Note: the PDK is modified. The flow below ran on IHP SG13G2 with a modified .lib file, in which the cells' delays, pin capacitances and power were randomly rescaled. The results are therefore not those of the original IHP SG13G2. The other PDK files (.lef, .gds, wire RC) are unchanged.

File: src/rtl/cordic_vector_engine_if.sv
// Host-side bundle for the vectoring CORDIC engine: start/busy/done handshake,
// Cartesian inputs, and magnitude/angle results.
interface cordic_vector_engine_if #(
  parameter int XY_W = 16
) ();
  logic                  start;
  logic signed [XY_W-1:0] x_in;
  logic signed [XY_W-1:0] y_in;
  logic                  busy;
  logic                  done;
  logic [XY_W:0]         mag_out;
  logic signed [XY_W+1:0] angle_out;

  modport master (
    output start, x_in, y_in,
    input  busy, done, mag_out, angle_out
  );

  modport slave (
    input  start, x_in, y_in,
    output busy, done, mag_out, angle_out
  );
endinterface

File: src/rtl/cordic_vector_engine.sv
// Iterative vectoring-mode CORDIC: (x, y) -> magnitude and angle in degrees x256.
// Optional macro CORDIC_GAIN_COMP_EN scales the magnitude by ~1/1.6468 at FINISH.
//
// state  | meaning
// IDLE   | waiting for start; pre-rotates and loads the operands on accept
// RUN    | one micro-rotation per cycle, iterations 0..ITERS-1
// FINISH | publish magnitude/angle, pulse done, return to IDLE
module cordic_vector_engine #(
  parameter int ITERS = 16,
  parameter int XY_W  = 16
) (
  input logic                   clk,
  input logic                   reset,
  cordic_vector_engine_if.slave bus
);
  localparam int W = XY_W + 2;
  localparam int ATAN_TAB [16] = '{11520, 6801, 3593, 1824, 916, 458, 229, 115,
                                    57, 29, 14, 7, 4, 2, 1, 0};
  localparam int ANG_90 = 23040;

  typedef enum logic [1:0] {IDLE, RUN, FINISH} state_t;

  state_t state, state_next;

  logic [3:0]          iter;
  logic signed [W-1:0] x, y, z;
  logic signed [W-1:0] x_ext, y_ext;
  logic signed [W-1:0] x_ld, y_ld, z_ld;
  logic signed [W-1:0] x_sh, y_sh, t_ang;
  logic [XY_W:0]       mag_val;
  logic [XY_W:0]       mag_q;
  logic signed [W-1:0] angle_q;
  logic                done_q;
  logic                last_iter;

  assign x_ext     = $signed({{2{bus.x_in[XY_W-1]}}, bus.x_in});
  assign y_ext     = $signed({{2{bus.y_in[XY_W-1]}}, bus.y_in});
  assign x_sh      = x >>> iter;
  assign y_sh      = y >>> iter;
  assign t_ang     = W'(ATAN_TAB[iter]);
  assign last_iter = (iter == 4'(ITERS - 1));

  // Left-half-plane inputs are turned by +/-90 degrees so the iterations converge.
  always_comb begin
    x_ld = x_ext;
    y_ld = y_ext;
    z_ld = '0;
    if (x_ext < 0) begin
      if (y_ext >= 0) begin
        x_ld = y_ext;
        y_ld = -x_ext;
        z_ld = W'(ANG_90);
      end else begin
        x_ld = -y_ext;
        y_ld = x_ext;
        z_ld = -W'(ANG_90);
      end
    end
  end

`ifdef CORDIC_GAIN_COMP_EN
  assign mag_val = (XY_W+1)'((x >>> 1) + (x >>> 3) - (x >>> 6) - (x >>> 9));
`else
  assign mag_val = x[XY_W:0];
`endif

  always_ff @(posedge clk) begin
    if (reset) state <= IDLE;
    else       state <= state_next;
  end

  always_comb begin
    state_next = state;
    case (state)
      IDLE:    if (bus.start) state_next = RUN;
      RUN:     if (last_iter) state_next = FINISH;
      FINISH:  state_next = IDLE;
      default: state_next = IDLE;
    endcase
  end

  always_ff @(posedge clk) begin
    if (reset) begin
      iter    <= '0;
      x       <= '0;
      y       <= '0;
      z       <= '0;
      mag_q   <= '0;
      angle_q <= '0;
      done_q  <= 1'b0;
    end else begin
      done_q <= 1'b0;
      case (state)
        IDLE: begin
          if (bus.start) begin
            x    <= x_ld;
            y    <= y_ld;
            z    <= z_ld;
            iter <= '0;
          end
        end
        RUN: begin
          if (y >= 0) begin
            x <= x + y_sh;
            y <= y - x_sh;
            z <= z + t_ang;
          end else begin
            x <= x - y_sh;
            y <= y + x_sh;
            z <= z - t_ang;
          end
          iter <= iter + 4'd1;
        end
        FINISH: begin
          mag_q   <= mag_val;
          angle_q <= z;
          done_q  <= 1'b1;
        end
        default: ;
      endcase
    end
  end

  assign bus.busy      = (state != IDLE);
  assign bus.done      = done_q;
  assign bus.mag_out   = mag_q;
  assign bus.angle_out = angle_q;
endmodule

File: src/flat_wrapper.sv
// flat-port wrapper written by rule: the top's interface ports become plain ports
module cordic_vector_engine_flat 
#(
  parameter int ITERS = 16,
  parameter int XY_W  = 16
)
  (clk, reset, bus_start, bus_x_in, bus_y_in, bus_busy, bus_done, bus_mag_out, bus_angle_out);
  cordic_vector_engine_if #(.XY_W(XY_W)) bus_i ();
  input logic clk;
  input logic reset;
  input wire logic [$bits(bus_i.start)-1:0] bus_start;
  input wire logic [$bits(bus_i.x_in)-1:0] bus_x_in;
  input wire logic [$bits(bus_i.y_in)-1:0] bus_y_in;
  output wire logic [$bits(bus_i.busy)-1:0] bus_busy;
  output wire logic [$bits(bus_i.done)-1:0] bus_done;
  output wire logic [$bits(bus_i.mag_out)-1:0] bus_mag_out;
  output wire logic [$bits(bus_i.angle_out)-1:0] bus_angle_out;
  assign bus_i.start = bus_start;
  assign bus_i.x_in = bus_x_in;
  assign bus_i.y_in = bus_y_in;
  assign bus_busy = bus_i.busy;
  assign bus_done = bus_i.done;
  assign bus_mag_out = bus_i.mag_out;
  assign bus_angle_out = bus_i.angle_out;
  cordic_vector_engine #(.ITERS(ITERS), .XY_W(XY_W)) u_core (.clk(clk), .reset(reset), .bus(bus_i));
endmodule
File: config.mk
export PLATFORM = ihp-sg13g2
export DESIGN_NAME = cordic_vector_engine_flat
export DESIGN_NICKNAME = d
export VERILOG_FILES = /design/src/rtl/cordic_vector_engine_if.sv /design/src/rtl/cordic_vector_engine.sv /design/src/flat_wrapper.sv
export SDC_FILE = /design/constraint.sdc
export NUM_CORES = 1
export LEC_CHECK = 0
export BUFFER_PORTS_ARGS = -buffer_cell sg13g2_buf_2
export CORE_MARGIN = 22
export CORE_UTILIZATION = 35
export DETAILED_ROUTE_END_ITERATION = 10
export GPL_ROUTABILITY_DRIVEN = 0
export LIB_FILES = /design/modified/sg13g2_stdcell_typ_1p20V_25C.lib
export PLACE_DENSITY = 0.58
export SLEW_MARGIN = 20
export SYNTH_ARGS = -nofsm -noshare
export SYNTH_HDL_FRONTEND = slang
export SYNTH_SLANG_ARGS = --single-unit
File: constraint.sdc
create_clock -name clk -period 2.41 [get_ports clk]
set_clock_uncertainty 0.1 [all_clocks]
set_input_delay 0.482 -clock clk [delete_from_list [all_inputs] [get_ports clk]]
set_output_delay 0.482 -clock clk [all_outputs]
set_load 0.05 [all_outputs]
File: ihp-sg13g2_excerpts/config.mk
# Some lines of ihp-sg13g2/config.mk
# The design's config.mk overrides what is set with ?=.
export DONT_USE_CELLS += \
sg13g2_lgcp_1 \
sg13g2_sighold \
sg13g2_slgcp_1 \
sg13g2_dfrbp_2
export CORE_MARGIN ?= 17.5
export PLACE_DENSITY ?= 0.65
export MIN_ROUTING_LAYER    ?= Metal2
export MAX_ROUTING_LAYER    ?= Metal5
File: ihp-sg13g2_excerpts/tech.lef
# Some lines of ihp-sg13g2/lef/sg13g2_tech.lef
LAYER Metal1
  TYPE ROUTING ;
  DIRECTION HORIZONTAL ;
  PITCH 0.42 ;
  WIDTH 0.16 ;
END Metal1
LAYER Metal2
  TYPE ROUTING ;
  DIRECTION VERTICAL ;
  PITCH 0.48 ;
  WIDTH 0.20 ;
END Metal2
LAYER Metal3
  TYPE ROUTING ;
  DIRECTION HORIZONTAL ;
  PITCH 0.42 ;
  WIDTH 0.20 ;
END Metal3
LAYER Metal4
  TYPE ROUTING ;
  DIRECTION VERTICAL ;
  PITCH 0.48 ;
  WIDTH 0.20 ;
END Metal4
LAYER Metal5
  TYPE ROUTING ;
  DIRECTION HORIZONTAL ;
  PITCH 0.42 ;
  WIDTH 0.20 ;
END Metal5
# Some lines of ihp-sg13g2/lef/sg13g2_stdcell.lef
SITE CoreSite
  CLASS CORE ;
  SIZE 0.48 BY 3.78 ;
END CoreSite
File: ihp-sg13g2_excerpts/setRC.tcl
# Some lines of ihp-sg13g2/setRC.tcl
# Resistance in kohm and capacitance in pF, per um of wire. Final timing uses extracted values instead.
set_layer_rc -layer Metal2 -resistance 2.53519E-03 -capacitance 1.69121E-04
set_layer_rc -layer Metal3 -resistance 1.54329E-03 -capacitance 1.82832E-04
set_layer_rc -layer Metal4 -resistance 6.31424E-04 -capacitance 1.66454E-04
set_layer_rc -layer Metal5 -resistance 6.84051E-04 -capacitance 8.57431E-05
set_wire_rc -signal -resistance 2.07259E-03 -capacitance 1.73072E-04
set_wire_rc -clock -resistance 2.48603E-03 -capacitance 1.44812E-04
File: ihp-sg13g2_excerpts/modified/cells.lib
/* modified .lib: these are not the original PDK's values */
/* An excerpt, not the whole library; the values are the modified ones that the flow read. It holds,
   for a selection of cell families, the type with the most instances after synthesis of run 1. Some
   cells of the worst setup path after layout of run 1 are included. Delay tables are given for some
   arcs of that path, cut to the rows and columns near its slews and loads. Of an arc's conditions,
   only those that set its delay on the path are kept. Further tables are examples, with their first
   few index points only. Other cells, attributes and tables are omitted. */
/* /design/modified/sg13g2_stdcell_typ_1p20V_25C.lib (modified) */
library (sg13g2_stdcell_typ_1p20V_25C) {
  delay_model : table_lookup;
  capacitive_load_unit (1,pf);
  leakage_power_unit : "1pW";
  time_unit : "1ns";
  voltage_unit : "1V";
  nom_voltage : 1.2;
  power_lut_template (POWER_7x7ds1) {
    variable_1 : input_transition_time;
    variable_2 : total_output_net_capacitance;
  }
  lu_table_template (TIMING_DELAY_7x7ds1) {
    variable_1 : input_net_transition;
    variable_2 : total_output_net_capacitance;
  }
  power_lut_template (passive_POWER_7x1ds1) {
    variable_1 : input_transition_time;
  }
  cell (sg13g2_a21oi_1) {
    area : 9.072;
    cell_leakage_power : 84.713;
    pin (Y) {
      direction : "output";
      function : "!((A1*A2)+B1)";
      timing () {
        related_pin : "A1";
        timing_sense : negative_unate;
        timing_type : combinational;
        cell_rise (TIMING_DELAY_7x7ds1) {
          index_1 ("0.0186, 0.0966, 0.174");
          index_2 ("0.001, 0.0234");
          values ( \
            "0.032368, 0.123305", \
            "0.050127, 0.145702", \
            "0.0598483, 0.164532" \
          );
        }
      }
      internal_power () {
        related_pin : "B1";
        rise_power (POWER_7x7ds1) {
          index_1 ("0.0186, 0.0966, 0.174");
          index_2 ("0.001, 0.0234");
          values ( \
            "0.00328512, 0.00394057", \
            "0.00319805, 0.00357601", \
            "0.00342363, 0.00346388" \
          );
        }
      }
    }
    pin (A1) {
      direction : "input";
      capacitance : 0.00370712;
      rise_capacitance : 0.00367268;
      fall_capacitance : 0.00374156;
    }
    pin (A2) {
      direction : "input";
      capacitance : 0.00375087;
      rise_capacitance : 0.00380786;
      fall_capacitance : 0.00369389;
    }
    pin (B1) {
      direction : "input";
      capacitance : 0.0035403;
      rise_capacitance : 0.00362702;
      fall_capacitance : 0.00345358;
    }
  }
  cell (sg13g2_and2_1) {
    area : 9.072;
    cell_leakage_power : 152.747;
    pin (X) {
      direction : "output";
      function : "(A*B)";
    }
    pin (A) {
      direction : "input";
      capacitance : 0.00287309;
      rise_capacitance : 0.00287514;
      fall_capacitance : 0.00287104;
    }
    pin (B) {
      direction : "input";
      capacitance : 0.00286582;
      rise_capacitance : 0.00292613;
      fall_capacitance : 0.0028055;
    }
  }
  cell (sg13g2_and4_1) {
    area : 14.5152;
    pin (X) {
      direction : "output";
      function : "(A*B*C*D)";
      timing () {
        related_pin : "B";
        timing_sense : positive_unate;
        timing_type : combinational;
        cell_fall (TIMING_DELAY_7x7ds1) {
          index_1 ("0.0966, 0.174");
          index_2 ("0.001, 0.0234");
          values ( \
            "0.0745717, 0.11566", \
            "0.0920164, 0.134298" \
          );
        }
      }
    }
    pin (A) {
      direction : "input";
      capacitance : 0.00267784;
      rise_capacitance : 0.00266273;
      fall_capacitance : 0.00269295;
    }
    pin (B) {
      direction : "input";
      capacitance : 0.00282024;
      rise_capacitance : 0.00285919;
      fall_capacitance : 0.00278128;
    }
    pin (C) {
      direction : "input";
      capacitance : 0.00281504;
      rise_capacitance : 0.00286452;
      fall_capacitance : 0.00276557;
    }
    pin (D) {
      direction : "input";
      capacitance : 0.00282404;
      rise_capacitance : 0.00288418;
      fall_capacitance : 0.00276389;
    }
  }
  cell (sg13g2_buf_1) {
    area : 7.2576;
    cell_leakage_power : 136.793;
    pin (X) {
      direction : "output";
      function : "A";
    }
    pin (A) {
      direction : "input";
      capacitance : 0.00278397;
      rise_capacitance : 0.00282006;
      fall_capacitance : 0.00274788;
    }
  }
  cell (sg13g2_buf_2) {
    area : 9.072;
    pin (X) {
      direction : "output";
      function : "A";
      timing () {
        related_pin : "A";
        timing_sense : positive_unate;
        timing_type : combinational;
        cell_rise (TIMING_DELAY_7x7ds1) {
          index_1 ("0.0186, 0.0966");
          index_2 ("0.0468, 0.078");
          values ( \
            "0.114844, 0.15467", \
            "0.149898, 0.18968" \
          );
        }
      }
    }
    pin (A) {
      direction : "input";
      capacitance : 0.00322169;
      rise_capacitance : 0.00327549;
      fall_capacitance : 0.00316789;
    }
  }
  cell (sg13g2_dfrbpq_1) {
    area : 48.9888;
    cell_leakage_power : 423.728;
    pin (Q) {
      direction : "output";
      function : "IQ";
    }
    pin (CLK) {
      direction : "input";
      capacitance : 0.00354519;
      rise_capacitance : 0.00380077;
      fall_capacitance : 0.00324701;
      internal_power () {
        rise_power (passive_POWER_7x1ds1) {
          index_1 ("0.0186, 0.0966, 0.174");
          values ( \
            "0.012041, 0.0116199, 0.0116487" \
          );
        }
      }
    }
    pin (D) {
      direction : "input";
      capacitance : 0.00181711;
      rise_capacitance : 0.0018042;
      fall_capacitance : 0.00183004;
    }
    pin (RESET_B) {
      direction : "input";
      capacitance : 0.00651092;
      rise_capacitance : 0.00652364;
      fall_capacitance : 0.00650033;
    }
    ff (IQ,IQN) {
      clear : "RESET_B'";
      clocked_on : "CLK";
      next_state : "D";
    }
  }
  cell (sg13g2_dfrbpq_2) {
    area : 50.8032;
    pin (Q) {
      direction : "output";
      function : "IQ";
      timing () {
        related_pin : "CLK";
        timing_sense : non_unate;
        timing_type : rising_edge;
        cell_rise (TIMING_DELAY_7x7ds1) {
          index_1 ("0.0186, 0.0966");
          index_2 ("0.001, 0.0468");
          values ( \
            "0.108861, 0.155509", \
            "0.133268, 0.17991" \
          );
        }
      }
    }
    pin (CLK) {
      direction : "input";
      capacitance : 0.0035572;
      rise_capacitance : 0.00381321;
      fall_capacitance : 0.00325851;
    }
    pin (D) {
      direction : "input";
      capacitance : 0.0018218;
      rise_capacitance : 0.00180906;
      fall_capacitance : 0.00183455;
    }
    pin (RESET_B) {
      direction : "input";
      capacitance : 0.00656732;
      rise_capacitance : 0.00658058;
      fall_capacitance : 0.00655628;
    }
    ff (IQ,IQN) {
      clear : "RESET_B'";
      clocked_on : "CLK";
      next_state : "D";
    }
  }
  cell (sg13g2_inv_1) {
    area : 5.4432;
    cell_leakage_power : 39.062;
    pin (Y) {
      direction : "output";
      function : "!(A)";
      timing () {
        related_pin : "A";
        timing_sense : negative_unate;
        timing_type : combinational;
        cell_rise (TIMING_DELAY_7x7ds1) {
          index_1 ("0.0186, 0.0966");
          index_2 ("0.001, 0.0234, 0.039");
          values ( \
            "0.0123388, 0.0509381, 0.0768822", \
            "0.0239, 0.0764274, 0.103405" \
          );
        }
      }
    }
    pin (A) {
      direction : "input";
      capacitance : 0.0028101;
      rise_capacitance : 0.00286082;
      fall_capacitance : 0.0027594;
    }
  }
  cell (sg13g2_mux2_1) {
    area : 18.144;
    cell_leakage_power : 283.29;
    pin (X) {
      direction : "output";
      function : "(!S*A0)+(S*A1)";
      timing () {
        related_pin : "S";
        timing_sense : negative_unate;
        timing_type : combinational;
        when : "(A0 * !A1)";
        cell_fall (TIMING_DELAY_7x7ds1) {
          index_1 ("0.0186, 0.0966");
          index_2 ("0.001, 0.0234, 0.039");
          values ( \
            "0.112272, 0.165794, 0.195057", \
            "0.139314, 0.192778, 0.222139" \
          );
        }
      }
    }
    pin (A0) {
      direction : "input";
      capacitance : 0.00380935;
      rise_capacitance : 0.00386752;
      fall_capacitance : 0.00375117;
    }
    pin (A1) {
      direction : "input";
      capacitance : 0.00395192;
      rise_capacitance : 0.00400985;
      fall_capacitance : 0.00389398;
    }
    pin (S) {
      direction : "input";
      capacitance : 0.00691892;
      rise_capacitance : 0.00698233;
      fall_capacitance : 0.00685552;
    }
  }
  cell (sg13g2_nand2_1) {
    area : 7.2576;
    cell_leakage_power : 58.4968;
    pin (Y) {
      direction : "output";
      function : "!(A*B)";
      internal_power () {
        related_pin : "B";
        rise_power (POWER_7x7ds1) {
          index_1 ("0.0186, 0.0966");
          index_2 ("0.001, 0.0234, 0.039");
          values ( \
            "0.00226342, 0.00243461, 0.00240597", \
            "0.00208641, 0.00227666, 0.00228269" \
          );
        }
      }
    }
    pin (A) {
      direction : "input";
      capacitance : 0.00343426;
      rise_capacitance : 0.00348389;
      fall_capacitance : 0.00338462;
    }
    pin (B) {
      direction : "input";
      capacitance : 0.00354396;
      rise_capacitance : 0.00368428;
      fall_capacitance : 0.00340364;
    }
  }
  cell (sg13g2_nand4_1) {
    area : 10.8864;
    pin (Y) {
      direction : "output";
      function : "!(A*B*C*D)";
      timing () {
        related_pin : "B";
        timing_sense : negative_unate;
        timing_type : combinational;
        cell_fall (TIMING_DELAY_7x7ds1) {
          index_1 ("0.0966, 0.174, 0.3294");
          index_2 ("0.001, 0.0234");
          values ( \
            "0.0563206, 0.16311", \
            "0.0670109, 0.180725", \
            "0.0824574, 0.21276" \
          );
        }
      }
    }
    pin (A) {
      direction : "input";
      capacitance : 0.00341653;
      rise_capacitance : 0.00345394;
      fall_capacitance : 0.0033791;
    }
    pin (B) {
      direction : "input";
      capacitance : 0.0035823;
      rise_capacitance : 0.00369731;
      fall_capacitance : 0.00346729;
    }
    pin (C) {
      direction : "input";
      capacitance : 0.00360459;
      rise_capacitance : 0.00373472;
      fall_capacitance : 0.00347447;
    }
    pin (D) {
      direction : "input";
      capacitance : 0.00356921;
      rise_capacitance : 0.00371431;
      fall_capacitance : 0.00342413;
    }
  }
  cell (sg13g2_nor2_1) {
    area : 7.2576;
    cell_leakage_power : 58.8757;
    pin (Y) {
      direction : "output";
      function : "!(A+B)";
      timing () {
        related_pin : "A";
        timing_sense : negative_unate;
        timing_type : combinational;
        cell_rise (TIMING_DELAY_7x7ds1) {
          index_1 ("0.0186, 0.0966, 0.174");
          index_2 ("0.001, 0.0234");
          values ( \
            "0.0272661, 0.112396", \
            "0.0426469, 0.132626", \
            "0.0510042, 0.150277" \
          );
        }
      }
    }
    pin (A) {
      direction : "input";
      capacitance : 0.0040441;
      rise_capacitance : 0.0040062;
      fall_capacitance : 0.00408201;
    }
    pin (B) {
      direction : "input";
      capacitance : 0.00388235;
      rise_capacitance : 0.00398038;
      fall_capacitance : 0.0037843;
    }
  }
  cell (sg13g2_o21ai_1) {
    area : 9.072;
    cell_leakage_power : 117.775;
    pin (Y) {
      direction : "output";
      function : "!((A1+A2)*B1)";
      timing () {
        related_pin : "B1";
        timing_sense : negative_unate;
        timing_type : combinational;
        when : "(!A1 * A2)";
        cell_fall (TIMING_DELAY_7x7ds1) {
          index_1 ("0.0186, 0.0966");
          index_2 ("0.001, 0.0234");
          values ( \
            "0.0222887, 0.0915573", \
            "0.0374627, 0.120381" \
          );
        }
      }
    }
    pin (A1) {
      direction : "input";
      capacitance : 0.00505732;
      rise_capacitance : 0.00519627;
      fall_capacitance : 0.00491838;
    }
    pin (A2) {
      direction : "input";
      capacitance : 0.0050109;
      rise_capacitance : 0.00529131;
      fall_capacitance : 0.00473049;
    }
    pin (B1) {
      direction : "input";
      capacitance : 0.00481445;
      rise_capacitance : 0.00494943;
      fall_capacitance : 0.00467946;
    }
  }
  cell (sg13g2_or2_1) {
    area : 9.072;
    cell_leakage_power : 90.767;
    pin (X) {
      direction : "output";
      function : "(A+B)";
      timing () {
        related_pin : "A";
        timing_sense : positive_unate;
        timing_type : combinational;
        cell_rise (TIMING_DELAY_7x7ds1) {
          index_1 ("0.0186, 0.0966");
          index_2 ("0.001, 0.0234");
          values ( \
            "0.052421, 0.113777", \
            "0.0869833, 0.148826" \
          );
        }
      }
    }
    pin (A) {
      direction : "input";
      capacitance : 0.00320937;
      rise_capacitance : 0.00319709;
      fall_capacitance : 0.00322165;
    }
    pin (B) {
      direction : "input";
      capacitance : 0.00298626;
      rise_capacitance : 0.00305365;
      fall_capacitance : 0.00291885;
    }
  }
  cell (sg13g2_tiehi) {
    area : 7.2576;
    cell_leakage_power : 36.5816;
    pin (L_HI) {
      direction : "output";
      function : "1";
    }
  }
  cell (sg13g2_xnor2_1) {
    area : 14.5152;
    cell_leakage_power : 122.703;
    pin (Y) {
      direction : "output";
      function : "!(A^B)";
    }
    pin (A) {
      direction : "input";
      capacitance : 0.00646506;
      rise_capacitance : 0.00650323;
      fall_capacitance : 0.00642689;
    }
    pin (B) {
      direction : "input";
      capacitance : 0.00585156;
      rise_capacitance : 0.00587605;
      fall_capacitance : 0.00582706;
    }
  }
  cell (sg13g2_xor2_1) {
    area : 14.5152;
    pin (X) {
      direction : "output";
      function : "(A^B)";
      timing () {
        related_pin : "B";
        timing_sense : positive_unate;
        timing_type : combinational;
        when : "!A";
        cell_rise (TIMING_DELAY_7x7ds1) {
          index_1 ("0.0186, 0.0966, 0.174");
          index_2 ("0.001, 0.0234");
          values ( \
            "0.0658757, 0.178945", \
            "0.0934349, 0.208416", \
            "0.112172, 0.22722" \
          );
        }
      }
    }
    pin (A) {
      direction : "input";
      capacitance : 0.00660706;
      rise_capacitance : 0.0066857;
      fall_capacitance : 0.00652841;
    }
    pin (B) {
      direction : "input";
      capacitance : 0.00590595;
      rise_capacitance : 0.00599929;
      fall_capacitance : 0.00581262;
    }
  }
}
(results with the modified .lib)
Word-level counts from Yosys, hierarchy flattened
Memories as Yosys holds them, arrays and structs flattened.
Index checks and enable logic that the tools add are counted.
{ "classes": {"add_sub_neg": 9, "n_lt_le_gt_ge": 4, "n_eq_ne": 5, "n_shift": 2, "mux": 23, "bitwise": 1, "reduce_logical": 5} }
{ "ops": {"columns": ["operator", "n"], "rows": [
  ["2-to-1 mux 18 bit", 14],
  ["one-hot mux 18 bit (2 select lines)", 3],
  ["adder 18 bit", 3],
  ["subtractor 18 bit", 3],
  ["negator 16 -> 18 bit", 2],
  [">>> shifter 18 x 4 -> 18 bit", 2],
  [">= comparator 18 x 1 -> 1 bit (second input constant)", 1],
  [">= comparator 16 x 1 -> 1 bit (second input constant)", 1],
  ["less-than comparator 16 x 1 -> 1 bit (second input constant)", 1],
  ["one-hot mux 4 bit (2 select lines)", 1],
  [">= comparator 5 bit (second input constant)", 1],
  ["inverter 4 -> 5 bit", 1],
  ["adder 4 x 1 -> 4 bit (second input constant)", 1],
  ["equality test 4 bit (second input constant)", 1],
  ["2-to-1 mux 2 bit", 2],
  ["2-to-1 mux 4 bit", 1],
  ["one-hot mux 2 bit (2 select lines)", 1],
  ["AND reduction 2 bit", 2],
  ["nonzero test 2 bit", 2],
  ["equality test 2 x 1 -> 1 bit (second input constant)", 1],
  ["equality test 2 bit (second input constant)", 1],
  ["logical NOT 2 bit", 1],
  ["!= test 2 x 1 -> 1 bit (second input constant)", 1],
  ["!= test 2 bit (second input constant)", 1],
  ["2-to-1 mux 1 bit", 1]
]} }
{ "totals": {"register_bits": 96, "mem_bits_ro": 512, "output_inout_bits": 37, "wordCells": 58, "n_memories": 1} }
{ "mem_list": {"columns": ["name", "depth", "word_bits", "read_ports", "rd_ports_with_merged_regs", "wr", "line_no", "rtl"], "rows": [
  ["(no name shown)", 16, 32, 1, 0, 0, "cordic_vector_engine.sv:40", "assign t_ang = W'(ATAN_TAB[iter]);"]
]} }

Longest topological paths before layout
Gate-level depths: netlist of run 1.
{ "depth": {"word_depth": 7, "ltp_mapped": 26, "ltp_nobuf": 17} }

Least setup slack after synthesis of run 1
OpenSTA, ideal clock, no wires.
{ "synth_timing": {"path_type": "reg-to-reg", "startpoint": "reg u_core.iter[1]", "endpoint": "reg u_core.y[17]", "setup_time_ps": 76, "t_arrival_ps": 2247, "t_required_ps": 2234, "setup_slack_ps": -13, "stages_incl_launch_ff": 24, "n_path_buf": 6, "period_less_slack_ps": 2423, "path_cell_list": "dfrbpq_1 > buf_16 > buf_16 > mux2_1 > mux4_1 > or3_1 > a221oi_1 > buf_4 > and4_1 > buf_8 > nand3_1 > o21ai_1 > xnor2_1 > and2_1 > buf_8 > o21ai_1 > and4_2 > nand3_1 > buf_8 > a221oi_1 > a221oi_1 > nand3_1 > mux2_1 > nor2_1"} }
{ "synth_via": {"elab_chain_len": 4, "elab_cells_between_ends": 5, "cone_classes": "2 x add/sub; 1 x shift; 2 x mux"} }
{ "synth_lines": {"columns": ["item", "line_no", "rtl"], "rows": [
  ["start: declaration", "cordic_vector_engine.sv:25", "logic [3:0] iter;"],
  ["start signal: assignment", "cordic_vector_engine.sv:112", "iter <= iter + 4'd1;"],
  [">>> shifter 18 x 4 -> 18 bit *", "cordic_vector_engine.sv:38", "assign x_sh = x >>> iter;"],
  ["adder 18 bit or subtractor 18 bit (tied branches)", "cordic_vector_engine.sv:109, cordic_vector_engine.sv:105", null],
  ["2-to-1 mux 18 bit *", "cordic_vector_engine.sv:103", "if (y >= 0) begin"],
  ["one-hot mux 18 bit (2 select lines) *", "cordic_vector_engine.sv:93", "case (state)"],
  ["end signal: assignment", "cordic_vector_engine.sv:97", "y <= y_ld;"],
  ["end signal: assignment", "cordic_vector_engine.sv:105", "y <= y - x_sh;"],
  ["end signal: assignment", "cordic_vector_engine.sv:109", "y <= y + x_sh;"],
  ["end: declaration", "cordic_vector_engine.sv:26", "logic signed [W-1:0] x, y, z;"]
]} }
Mark *: on every way between the ends. The rest lies on a longest branch, timed or not.
A chain may end at the register's enable or synchronous reset.

Final worst setup path of run 1
{ "layout_timing": {"startpoint": "reg u_core.iter[0]", "endpoint": "reg u_core.x[14]"} }
{ "layout_via": {"elab_chain_len": 4, "elab_cells_between_ends": 5, "cone_classes": "2 x add/sub; 1 x shift; 2 x mux"} }
{ "layout_lines": {"columns": ["item", "line_no", "rtl"], "rows": [
  [">>> shifter 18 x 4 -> 18 bit *", "cordic_vector_engine.sv:39", "assign y_sh = y >>> iter;"],
  ["subtractor 18 bit or adder 18 bit (tied branches)", "cordic_vector_engine.sv:108, cordic_vector_engine.sv:104", null],
  ["2-to-1 mux 18 bit *", "cordic_vector_engine.sv:103", null],
  ["one-hot mux 18 bit (2 select lines) *", "cordic_vector_engine.sv:93", null],
  ["end signal: assignment", "cordic_vector_engine.sv:96", "x <= x_ld;"],
  ["end signal: assignment", "cordic_vector_engine.sv:104", "x <= x + y_sh;"],
  ["end signal: assignment", "cordic_vector_engine.sv:108", "x <= x - y_sh;"],
  ["end: declaration", "cordic_vector_engine.sv:26", null]
]} }
Marked as above.

Cells and area after synthesis of run 1, for the excerpt's cell types
{ "synth_cells_by_type": {"columns": ["cell", "n", "area_um2"], "rows": [
  ["nand2_1", 204, 1480.6],
  ["nor2_1", 183, 1328.1],
  ["a21oi_1", 160, 1451.5],
  ["o21ai_1", 154, 1397.1],
  ["buf_1", 119, 863.7],
  ["dfrbpq_1", 96, 4702.9],
  ["xnor2_1", 76, 1103.2],
  ["mux2_1", 60, 1088.6],
  ["and2_1", 44, 399.2],
  ["buf_2", 42, 381.0],
  ["inv_1", 41, 223.2],
  ["xor2_1", 29, 420.9],
  ["nand4_1", 21, 228.6],
  ["or2_1", 21, 190.5],
  ["and4_1", 10, 145.2],
  ["tiehi", 1, 7.3],
  ["types not in the excerpt (25)", 433, 6195.9],
  ["all cells", 1694, 21607.5]
]} }

Slew, load and delay along the final worst setup path of run 1
Loads are pin plus wire capacitance. Wire resistance can move a delay away from a plain table lookup.
{ "layout_launch": {"path_type": "reg-to-reg", "launch_clock_arrival_ns": 0.2990} }
{ "layout_arcs": {"columns": ["cell", "arc", "edge_in_out", "wire_delay_in_ns", "input_slew_ns", "output_load_pF", "cell_delay_ns"], "rows": [
  ["dfrbpq_2", "CLK to Q", "rise to rise", 0.0000, 0.0312, 0.0419, 0.1538],
  ["buf_8", "A to X", "rise to rise", 0.0013, 0.0619, 0.0890, 0.1003],
  ["buf_2", "A to X", "rise to rise", 0.0010, 0.0520, 0.0535, 0.1377],
  ["buf_4", "A to X", "rise to rise", 0.0011, 0.1053, 0.0355, 0.1314],
  ["mux4_1", "S0 to X", "rise to fall", 0.0002, 0.0481, 0.0096, 0.1950],
  ["a22oi_1", "A2 to Y", "fall to rise", 0.0001, 0.0463, 0.0126, 0.0967],
  ["o21ai_1", "B1 to Y", "rise to fall", 0.0003, 0.0963, 0.0135, 0.0836],
  ["buf_1", "A to X", "fall to fall", 0.0002, 0.0794, 0.0152, 0.1035],
  ["o21ai_1", "A2 to Y", "fall to rise", 0.0002, 0.0511, 0.0193, 0.1470],
  ["xor2_1", "B to X", "rise to rise", 0.0004, 0.1592, 0.0154, 0.1825],
  ["a21oi_1", "A1 to Y", "rise to fall", 0.0002, 0.1340, 0.0075, 0.0767],
  ["o21ai_1", "A2 to Y", "fall to rise", 0.0001, 0.0541, 0.0244, 0.1745],
  ["nand4_1", "B to Y", "rise to fall", 0.0004, 0.1935, 0.0110, 0.1204],
  ["and4_1", "B to X", "fall to fall", 0.0001, 0.0969, 0.0103, 0.0917],
  ["o21ai_1", "A2 to Y", "fall to rise", 0.0001, 0.0311, 0.0109, 0.0973],
  ["a21oi_2", "A1 to Y", "rise to fall", 0.0001, 0.1010, 0.0165, 0.0710],
  ["a21oi_2", "A1 to Y", "fall to rise", 0.0001, 0.0520, 0.0074, 0.0502],
  ["xor2_1", "B to X", "rise to rise", 0.0001, 0.0403, 0.0087, 0.1127],
  ["mux2_1", "S to X", "rise to fall", 0.0001, 0.0883, 0.0061, 0.1485],
  ["a21oi_1", "A1 to Y", "fall to rise", 0.0001, 0.0347, 0.0022, 0.0410]
]} }
{ "layout_capture": {"t_arrival_ns": 2.6206, "t_required_ns": 2.5377, "setup_slack_ns": -0.0829} }

(results with the modified .lib)
==> reports/qor.txt, run 1 <==
status -> complete, but fails checks
failing checks -> fanout limit, setup timing
DIE HEIGHT -> 292 um
leak pwr -> 1580 nW
DR pass1 iterations -> 5
htree depth -> 4
Iter 0 DRT Violations -> 968
max-cap viol count -> 0
Worst path most repeated cell -> o21ai_1
ant diodes -> 0
WL Metal2 -> 28500 um
Nets -> 2117
Total GRT Usage -> 0.0855
crit end category -> register
Synth area leader -> dfrbpq_1
fin. max-slew vios -> 0
dominant cells by area after synthesis -> dfrbpq_1 (22%), nand2_1 (6.9%), a21oi_1 (6.7%), o21ai_1 (6.5%), nor2_1 (6.1%)
CTS clock-pin slew for the worst setup and hold paths -> 0.03 ns
Core Util, Final -> 0.415
share of cells above drive strength 1 -> 0.111
IR drop worst, VDD -> 12500 uV
DR DRC count -> 0
Metal3 WL post-DR -> 25500 um
max_slew headroom -> 0.866
syn_area_per_cell -> 12.8 um^2
pin count of the biggest net entering global routing -> 17
Via density -> 6.30
Metal4 WL post-DR -> 3040 um
final antenna-violating net count -> 0
flops & latches, synth -> 96
ys flop type -> dfrbpq_1
cell count after synthesis -> 1694
R2R depth -> 19
initial core utilization -> 0.354
TAP cells -> 0
CP arrival -> 2.62 ns
Max Fclk -> 0.401 GHz
Remaining Overflow, GRT -> 0
max incr delay on CP -> 0.19 ns
final cycle utilization of the critical path -> 1.03
die span in x -> 292 um
Area growth syn-to-layout -> 17.0%
Cell Area, Synth -> 21600 um^2
most frequent cell after synthesis -> nand2_1
Synth top cells by count -> nand2_1 (204), nor2_1 (183), a21oi_1 (160), o21ai_1 (154), buf_1 (119)
worst path required time -> 2.54 ns
port buffer count -> 71
CTS Buf Count -> 17
root buf cell -> buf_8
hold depth -> 2
Rows -> 65
Critical Path, Cell by Cell -> buf_8 > buf_2 > buf_4 > mux4_1 > a22oi_1 > o21ai_1 > buf_1 > o21ai_1 > xor2_1 > a21oi_1 > o21ai_1 > nand4_1 > and4_1 > o21ai_1 > a21oi_2 > a21oi_2 > xor2_1 > mux2_1 > a21oi_1
post-synth top area share -> 0.218
initial antenna violation count -> 0
max-fanout violation count -> 1
Worst Hold Class -> register to register
io pins -> 72
register area share after synthesis -> 0.218
hpwl dp -> 46300 um
Startpoint Class -> register
core area -> 61000 um^2
slowest cell on the critical path -> mux4_1
Period minus WS final -> 2.49 ns
Yosys cell types -> 41
YS warnings -> 1
Slew @ Worst Pin -> 0.337 ns
final worst slack -> -0.0829 ns
Clock Path Buffers -> 2
setup violators final -> 12
worst slack, placed -> -0.0862 ns
Hold Violations, Final -> 0
Via Count -> 13200
DIE AREA -> 85500 um^2
clk sinks -> 96
Worst-Skew Late Latency -> 0.31 ns
crit path kind -> register to register
final wirelength -> 57200 um
vias in the first global route -> 12556
Power Dens Cells -> 367 nW/um^2
DR WL/cell -> 27.3 um
CTS tree -> done
first-pass GRT wire length -> 85500 um
RSZ-0062 raised after global routing -> yes
CP max FO -> 7
critical path: cells and delay by family, from the launching register on:
family / cells / cell delay [ns]
flops: 1 / 0.15
buf+inv: 4 / 0.47
compound gates: 9 / 0.84
simple gates: 2 / 0.21
mux: 2 / 0.34
xor+xnor: 2 / 0.29
repair_timing:
action / in CTS / in global routing
setup buffers: 20 / 37
hold endpoints to repair: 0 / 0
pin swaps: 19 / 88
endpoints found under the setup margin: 18 / 24
gates resized for setup: 22 / 45
hold buffers: 0 / 0
cloned: 0 / 0
logic make-up (layout without fill, tap and decap cells):
family                 count (synthesis)  in the layout  share of synthesized area
AND/OR/NAND/NOR                      708            708                      0.280
other                                  1             96                   0.000336
multiplexers                          96             96                      0.112
AO/OA/AOI/OAI                        434            434                      0.202
flip-flops                            96             96                      0.218
buffers and inverters                254            560                      0.117
XOR/XNOR                             105            105                     0.0705
per-layer routing:
metal   GRT usage  vias up  part of all wire
Metal1          -     6663                 -
Metal2      0.205     6066              0.50
Metal3      0.140      461              0.45
Metal4    0.00419       10             0.053
Metal5          0        -            0.0020
layout make-up:
class                   count  area (um^2)
flip-flops and latches     96         4710
fillers                  3973        35700
repair buffers            484         4230
clock buffers              32          858
multi-input cells        1343        14600
inverters                  44          247
tie cells                  96          697
final timing paths:
path                            slack [ns]                                   end                            startpoint
worst max-delay path                 -0.08             u_core.x[14]$_SDFFE_PP0P_           u_core.iter[0]$_SDFFE_PP0P_
worst min-delay path                  0.09  u_core.bus.angle_out[0]$_SDFFE_PP0P_  u_core.bus.angle_out[0]$_SDFFE_PP0P_
worst max register to register       -0.08             u_core.x[14]$_SDFFE_PP0P_           u_core.iter[0]$_SDFFE_PP0P_
worst min register to register        0.09  u_core.bus.angle_out[0]$_SDFFE_PP0P_  u_core.bus.angle_out[0]$_SDFFE_PP0P_
layout by cell type (no fill, tap or decap), types with 40 or more instances in the layout:
master / netlist / layout
and2_1: 44 / 43
buf_1: 119 / 342
a22oi_1: 54 / 54
inv_1: 41 / 40
o21ai_1: 154 / 154
tiehi: 1 / 96
mux2_1: 60 / 59
nand2_1: 204 / 201
nor3_1: 54 / 45
buf_2: 42 / 123
nor2_1: 183 / 179
a21oi_1: 160 / 149
dfrbpq_1: 96 / 93
xnor2_1: 76 / 76
nand3_1: 41 / 41
state kept, by name (all words and copies together) (netlist names):
register and count:
u_core.bus.angle_out 18, u_core.x 18, u_core.y 18, u_core.z 18, u_core.bus.mag_out 17, u_core.iter 4
u_core.state 2, u_core.bus.done 1
per-stage QoR:
| stage | hold WS (ns) | total power, mW | area, um^2 | setup TNS (ns) | instances |
|---|---|---|---|---|---|
| 2_1_floorplan | 0.0898 | 5.93 | 22300 | 0 | 1789 |
| 3_3_place_gp | 0.0828 | 6.74 | 23700 | -0.249 | 2009 |
| 3_5_place_dp | 0.0869 | 6.80 | 23700 | -0.691 | 2009 |
| 4_1_cts | 0.0923 | 9.09 | 24800 | -0.00885 | 2061 |
| 5_1_grt | 0.0983 | 9.75 | 25300 | -2.55 | 2095 |
| 6_report | 0.0898 | 9.29 | 25300 | -0.530 | 2095 |
power breakdown:
| part | switching, mW | internal (mW) |
|---|---|---|
| Combinational | 2.37 | 1.97 |
| Clock | 0.669 | 1.51 |
| Sequential | 0.221 | 2.56 |
No activity file was read; power rests on OpenSTA's default activity.
==> run 2: changes to the inputs <==
Settings changed: CELL_PAD_IN_SITES_DETAIL_PLACEMENT from default to 0, CELL_PAD_IN_SITES_GLOBAL_PLACEMENT from default to 1, PLACE_DENSITY 0.58 to 0.7, REMOVE_ABC_BUFFERS from default to 1.
(results with the modified .lib)
==> run 2 against run 1 <==
Net effect: the flow still finishes with violations (fanout limit, setup timing); critical path depth up 8; fmax down 2.5%; wire length down 0.45%; sequential share of layout area down 0.29 points; first-iteration DRC count down 16%; combinational power up 6.0%; die area unchanged; utilization up 0.63 points; power up 1.2%; clock-buffer cell count down 15; largest cell class unchanged; non-clock buffer count up 90.
==> reports/qor.txt, run 2 (synthesized netlist as in run 1, its figures left out) <==
status -> complete, but fails checks
failing checks -> fanout limit, setup timing
max_slew headroom -> 0.819 (-0.0469)
Worst-Skew Late Latency -> 0.31 ns (about the same)
htree depth -> 4 (unchanged)
crit path launch -> u_core.iter[1]$_SDFFE_PP0P_
setup violators final -> 19 (+7)
ant diodes -> 0 (unchanged)
vias in the first global route -> 12998 (+3.5%)
Startpoint Class -> register
worst path required time -> 2.53 ns (about the same)
Rows -> 65 (unchanged)
max-cap viol count -> 0 (unchanged)
Period minus WS final -> 2.56 ns (+0.0641 ns)
root buf cell -> buf_8
CTS clock-pin slew for the worst setup and hold paths -> 0.03 ns (about the same)
CTS Buf Count -> 17 (unchanged)
max-fanout violation count -> 1 (unchanged)
core area -> 61000 um^2 (unchanged)
clk sinks -> 96 (unchanged)
R2R Path Start -> u_core.iter[1]$_SDFFE_PP0P_
final wirelength -> 56900 um (-0.45%)
worst slack, placed -> -0.190 ns (-0.104 ns)
final cycle utilization of the critical path -> 1.06 (+0.0266)
DP Area -> 24300 um^2 (+2.7%)
Remaining Overflow, GRT -> 0 (unchanged)
Max Fclk -> 0.391 GHz (-2.5%)
Clock Path Buffers -> 2 (unchanged)
most frequent cells in the layout -> buf_1 (413), nand2_1 (203), nor2_1 (183), o21ai_1 (154), a21oi_1 (151)
Worst Hold Class -> register to register
final antenna-violating net count -> 0 (unchanged)
die span in x -> 292 um (unchanged)
TAP cells -> 0 (unchanged)
initial antenna violation count -> 0 (unchanged)
DR WL/cell -> 26.2 um (-3.9%)
io pins -> 72 (unchanged)
CP arrival -> 2.68 ns (+0.06 ns)
initial core utilization -> 0.354 (unchanged)
slowest cell on the critical path -> mux4_1
Worst path most repeated cell -> buf_1
DR DRC count -> 0 (unchanged)
Via density -> 6.13 (-2.8%)
Via Count -> 13294 (+0.71%)
Hold Violations, Final -> 0 (unchanged)
crit path kind -> register to register
Final Cell Area -> 25700 um^2 (+1.5%)
crit end category -> register
IR drop worst, VDD -> 14600 uV (+17%)
DIE AREA -> 85500 um^2 (unchanged)
leak pwr -> 1570 nW (-0.61%)
Area growth syn-to-layout -> 18.8%
pin count of the biggest net entering global routing -> 17 (unchanged)
fin. max-slew vios -> 0 (unchanged)
max incr delay on CP -> 0.20 ns (about the same)
hold path startpoint -> u_core.bus.angle_out[2]$_SDFFE_PP0P_
Power Dens Cells -> 367 nW/um^2 (-0.27%)
most common cell after layout, fill and taps aside -> buf_1
CTS tree -> done
port buffer count -> 71 (unchanged)
first-pass GRT wire length -> 87000 um (+1.7%)
Nets -> 2207 (+4.3%)
share of cells above drive strength 1 -> 0.100 (-0.0103)
Iter 0 DRT Violations -> 811 (-16%)
Slew @ Worst Pin -> 0.455 ns (+0.118 ns)
DIE HEIGHT -> 292 um (unchanged)
hpwl dp -> 46600 um (+0.63%)
Total GRT Usage -> 0.0865 (+0.000981)
DR pass1 iterations -> 5 (unchanged)
RSZ-0062 raised after global routing -> yes
CP max FO -> 7 (unchanged)
final worst slack -> -0.147 ns (-0.0641 ns)
[run 2: through the flow]
| stage | instances | TNS [ns] | total power, mW | utilization | hold WS, ns |
|---|---|---|---|---|---|
| after CTS | 2141 | -0.214 | 9.27 | 0.415 | 0.0910 |
| after floorplan | 1579 | -28.76 | 5.49 | - | 0.0868 |
| after detailed placement | 2096 | -2.38 | 7.09 | 0.398 | 0.0854 |
| final | 2170 | -1.47 | 9.41 | 0.421 | 0.0884 |
| after global routing | 2170 | -4.94 | 9.88 | 0.421 | 0.0968 |
| after global placement | 2096 | -1.14 | 7.04 | 0.398 | 0.0827 |
[run 2: final cells by class]
| type | instances | area (um^2) |
|---|---|---|
| fill | 3947 | 35300 |
| multi-input combinational | 1343 | 14400 |
| timing repair buffer | 574 | 4830 |
| sequential | 96 | 4700 |
| clock buffer | 17 | 749 |
| tie | 96 | 697 |
| inverter | 44 | 245 |
[run 2: report_power, final]
| part | switching (mW) | internal (mW) | total [mW] |
|---|---|---|---|
| clock | 0.649 | 1.41 | 2.06 |
| sequential | 0.188 | 2.56 | 2.75 |
| combinational | 2.47 | 2.14 | 4.60 |
| total | 3.30 | 6.11 | 9.41 |
[run 2: worst max-delay path, delay by kind of cell, from the launching register on]
| family | cells | cell delay [ns] |
|---|---|---|
| mux | 3 | 0.46 |
| compound gates | 3 | 0.22 |
| simple gates | 1 | 0.04 |
| xor+xnor | 2 | 0.25 |
| buf+inv | 18 | 1.22 |
| flops | 1 | 0.19 |
[run 2: final timing paths]
| path | to | slack (ns) | depth (start not counted) |
|---|---|---|---|
| max reg2reg | u_core.y[2]$_SDFFE_PP0P_ | -0.15 | 27 |
| max | u_core.y[2]$_SDFFE_PP0P_ | -0.15 | 27 |
| min | u_core.bus.angle_out[2]$_SDFFE_PP0P_ | 0.09 | 2 |
| min reg2reg | u_core.bus.angle_out[2]$_SDFFE_PP0P_ | 0.09 | 2 |
[run 2: routing by layer]
metal | vias to the layer above | GRT usage | wire (um)
Metal5 | - | 0.000161 | 56
Metal4 | 11 | 0.00343 | 2770
Metal3 | 402 | 0.139 | 25300
Metal2 | 6054 | 0.211 | 28700
Metal1 | 6827 | - | -
[run 2: repair_timing]
item / CTS / global route
gates resized for setup: 8 / 35
setup buffers: 28 / 34
hold buffers: 0 / 0
endpoints found under the setup margin: 23 / 30
pin swaps: 26 / 43
==> run 3: changes to the inputs <==
Settings changed: HOLD_SLACK_MARGIN from default to 0.12.
(results with the modified .lib)
==> run 3 against run 2 <==
Net effect: the run still ends with fanout limit, setup timing unresolved; largest cell class unchanged; power is essentially flat; clock power about the same; worst setup slack worse by 0.0025 ns; utilization rose by 1.0 points; final area is 2.4% higher; highest routed layer unchanged; sequential power about the same; die area is the same; combinational power hardly changed.
==> reports/qor.txt, run 3 (synthesized netlist as in run 1, its figures left out) <==
DIE AREA -> 85500 um^2 (unchanged)
Rows -> 65 (unchanged)
initial antenna violation count -> 0 (unchanged)
DR pass1 iterations -> 5 (unchanged)
Switching Fraction -> 0.351 (about the same)
Remaining Overflow, GRT -> 0 (unchanged)
Period minus WS final -> 2.56 ns (+0.00248 ns)
crit end category -> register
fin. max-slew vios -> 0 (unchanged)
failing checks -> fanout limit, setup timing
root buf cell -> buf_8
P_sw -> 3.30 mW (about the same)
DR DRC count -> 0 (unchanged)
CTS tree -> done
Worst-Skew Late Latency -> 0.31 ns (about the same)
Worst Hold Class -> register to register
leak pwr -> 1560 nW (-0.47%)
port buffer count -> 71 (unchanged)
max_slew headroom -> 0.816 (-0.00229)
most common cell after layout, fill and taps aside -> buf_1
initial core utilization -> 0.354 (unchanged)
pin count of the biggest net entering global routing -> 17 (unchanged)
final antenna-violating net count -> 0 (unchanged)
setup violators final -> 19 (unchanged)
CP arrival -> 2.68 ns (about the same)
Hold Worst Slack -> 0.118 ns (+0.0297 ns)
power share of the sequential group -> 0.292 (about the same)
worst path required time -> 2.53 ns (about the same)
IR drop worst, VDD -> 14600 uV (about the same)
htree depth -> 4 (unchanged)
share of cells above drive strength 1 -> 0.0987 (-0.00173)
final cycle utilization of the critical path -> 1.06 (about the same)
Final Cell Area -> 26300 um^2 (+2.4%)
Via Count -> 13566 (+2.0%)
TAP cells -> 0 (unchanged)
clk sinks -> 96 (unchanged)
most frequent cells in the layout -> buf_1 (413), nand2_1 (203), nor2_1 (183), o21ai_1 (154), a21oi_1 (151)
WL Metal2 -> 28800 um (+0.19%)
Hold Violations, Final -> 0 (unchanged)
DR WL/cell -> 26.0 um (-1.0%)
Clock Path Buffers -> 2 (unchanged)
Nets -> 2245 (+1.7%)
RSZ-0062 raised after global routing -> yes
die span in x -> 292 um (unchanged)
Clock power frac -> 0.219 (about the same)
CTS Buf Count -> 17 (unchanged)
io pins -> 72 (unchanged)
Metal3 WL post-DR -> 25500 um (+0.41%)
final worst slack -> -0.149 ns (-0.00248 ns)
Via density -> 6.14 (+0.29%)
Total GRT Usage -> 0.0871 (+0.000613)
hpwl dp -> 46600 um (unchanged)
DIE HEIGHT -> 292 um (unchanged)
crit path kind -> register to register
Power Dens Cells -> 358 nW/um^2 (-2.4%)
Startpoint Class -> register
Area growth syn-to-layout -> 21.7%
Comb power frac -> 0.489 (about the same)
first-pass GRT wire length -> 87700 um (+0.86%)
max-cap viol count -> 0 (unchanged)
CP max FO -> 7 (unchanged)
status -> complete, but fails checks
Pint -> 6.11 mW (about the same)
Slew @ Worst Pin -> 0.460 ns (+0.00575 ns)
fillers -> 3919 (-0.71%)
Iter 0 DRT Violations -> 783 (-3.5%)
max-fanout violation count -> 1 (unchanged)
CTS clock-pin slew for the worst setup and hold paths -> 0.03 ns (about the same)
Max Fclk -> 0.391 GHz (about the same)
Metal4 WL post-DR -> 2980 um (+7.6%)
vias in the first global route -> 13138 (+1.1%)
ant diodes -> 0 (unchanged)
DP Area -> 24300 um^2 (unchanged)
core area -> 61000 um^2 (unchanged)
final wirelength -> 57300 um (+0.72%)
R2R Setup Slk -> -0.15 ns (about the same)
run 3: layout make-up:
class | count | area, um^2 | share of cell area
timing repair buffer | 612 | 5450 | 0.207
sequential | 96 | 4700 | 0.179
inverter | 44 | 245 | 0.00932
multi-input combinational | 1343 | 14400 | 0.550
clock buffer | 17 | 749 | 0.0285
tie | 96 | 697 | 0.0265
run 3: per-stage QoR:
stage	util	power (mW)	setup WS [ns]	setup TNS, ns	instances
after floorplan	-	5.49	-1.01	-28.76	1579
after global placement	0.398	7.04	-0.119	-1.14	2096
after detailed placement	0.398	7.09	-0.190	-2.38	2096
after CTS	0.425	9.27	-0.0434	-0.214	2179
after global routing	0.431	9.88	-0.271	-4.92	2208
final	0.431	9.41	-0.149	-1.41	2208
run 3: worst paths after layout:
kind / startpoint / to / depth (start not counted)
min: u_core.z[17]$_SDFFE_PP0P_ / u_core.bus.angle_out[17]$_SDFFE_PP0P_ / 2
max reg2reg: u_core.iter[1]$_SDFFE_PP0P_ / u_core.y[2]$_SDFFE_PP0P_ / 27
min reg2reg: u_core.z[17]$_SDFFE_PP0P_ / u_core.bus.angle_out[17]$_SDFFE_PP0P_ / 2
max: u_core.iter[1]$_SDFFE_PP0P_ / u_core.y[2]$_SDFFE_PP0P_ / 27
run 3: worst max-delay path, cell delays in order, from the launching register on:
cell and delay (ns):
dfrbpq_2 0.19, buf_8 0.10, mux2_1 0.14, mux4_1 0.20, buf_2 0.09, mux2_2 0.12
o21ai_1 0.09, xor2_1 0.15, buf_1 0.10, buf_1 0.06, buf_1 0.06, buf_1 0.06
buf_1 0.06, buf_1 0.06, buf_1 0.07, buf_1 0.06, buf_1 0.06, buf_1 0.06
buf_1 0.06, buf_1 0.06, buf_1 0.06, buf_1 0.06, buf_1 0.06, buf_1 0.06
xnor2_1 0.11, o21ai_1 0.09, nand2_1 0.04, a21oi_1 0.04
run 3: what timing repair did:
action                     CTS  global route
hold buffers                38             0
setup endpoints to repair   23            30
resized for setup            8            35
setup buffers               28            34
pin swaps                   26            43
hold endpoints to repair    35             0
run 3: routing by layer:
layer	vias up	part of all wire	track usage
Metal5	-	0.0017	0.000161
Metal4	6	0.052	0.00343
Metal3	454	0.44	0.140
Metal2	6196	0.50	0.213
Metal1	6910	-	-
run 3: power by group through the flow:
| stage | Clock, mW | Combinational [mW] | Sequential, mW |
|---|---|---|---|
| final | 2.06 | 4.60 | 2.75 |
| after global routing | 2.16 | 4.96 | 2.76 |
| after CTS | 2.10 | 4.42 | 2.74 |
| after detailed placement | 0 | 4.33 | 2.76 |
| after global placement | 0 | 4.27 | 2.76 |
| after floorplan | 0 | 2.68 | 2.81 |
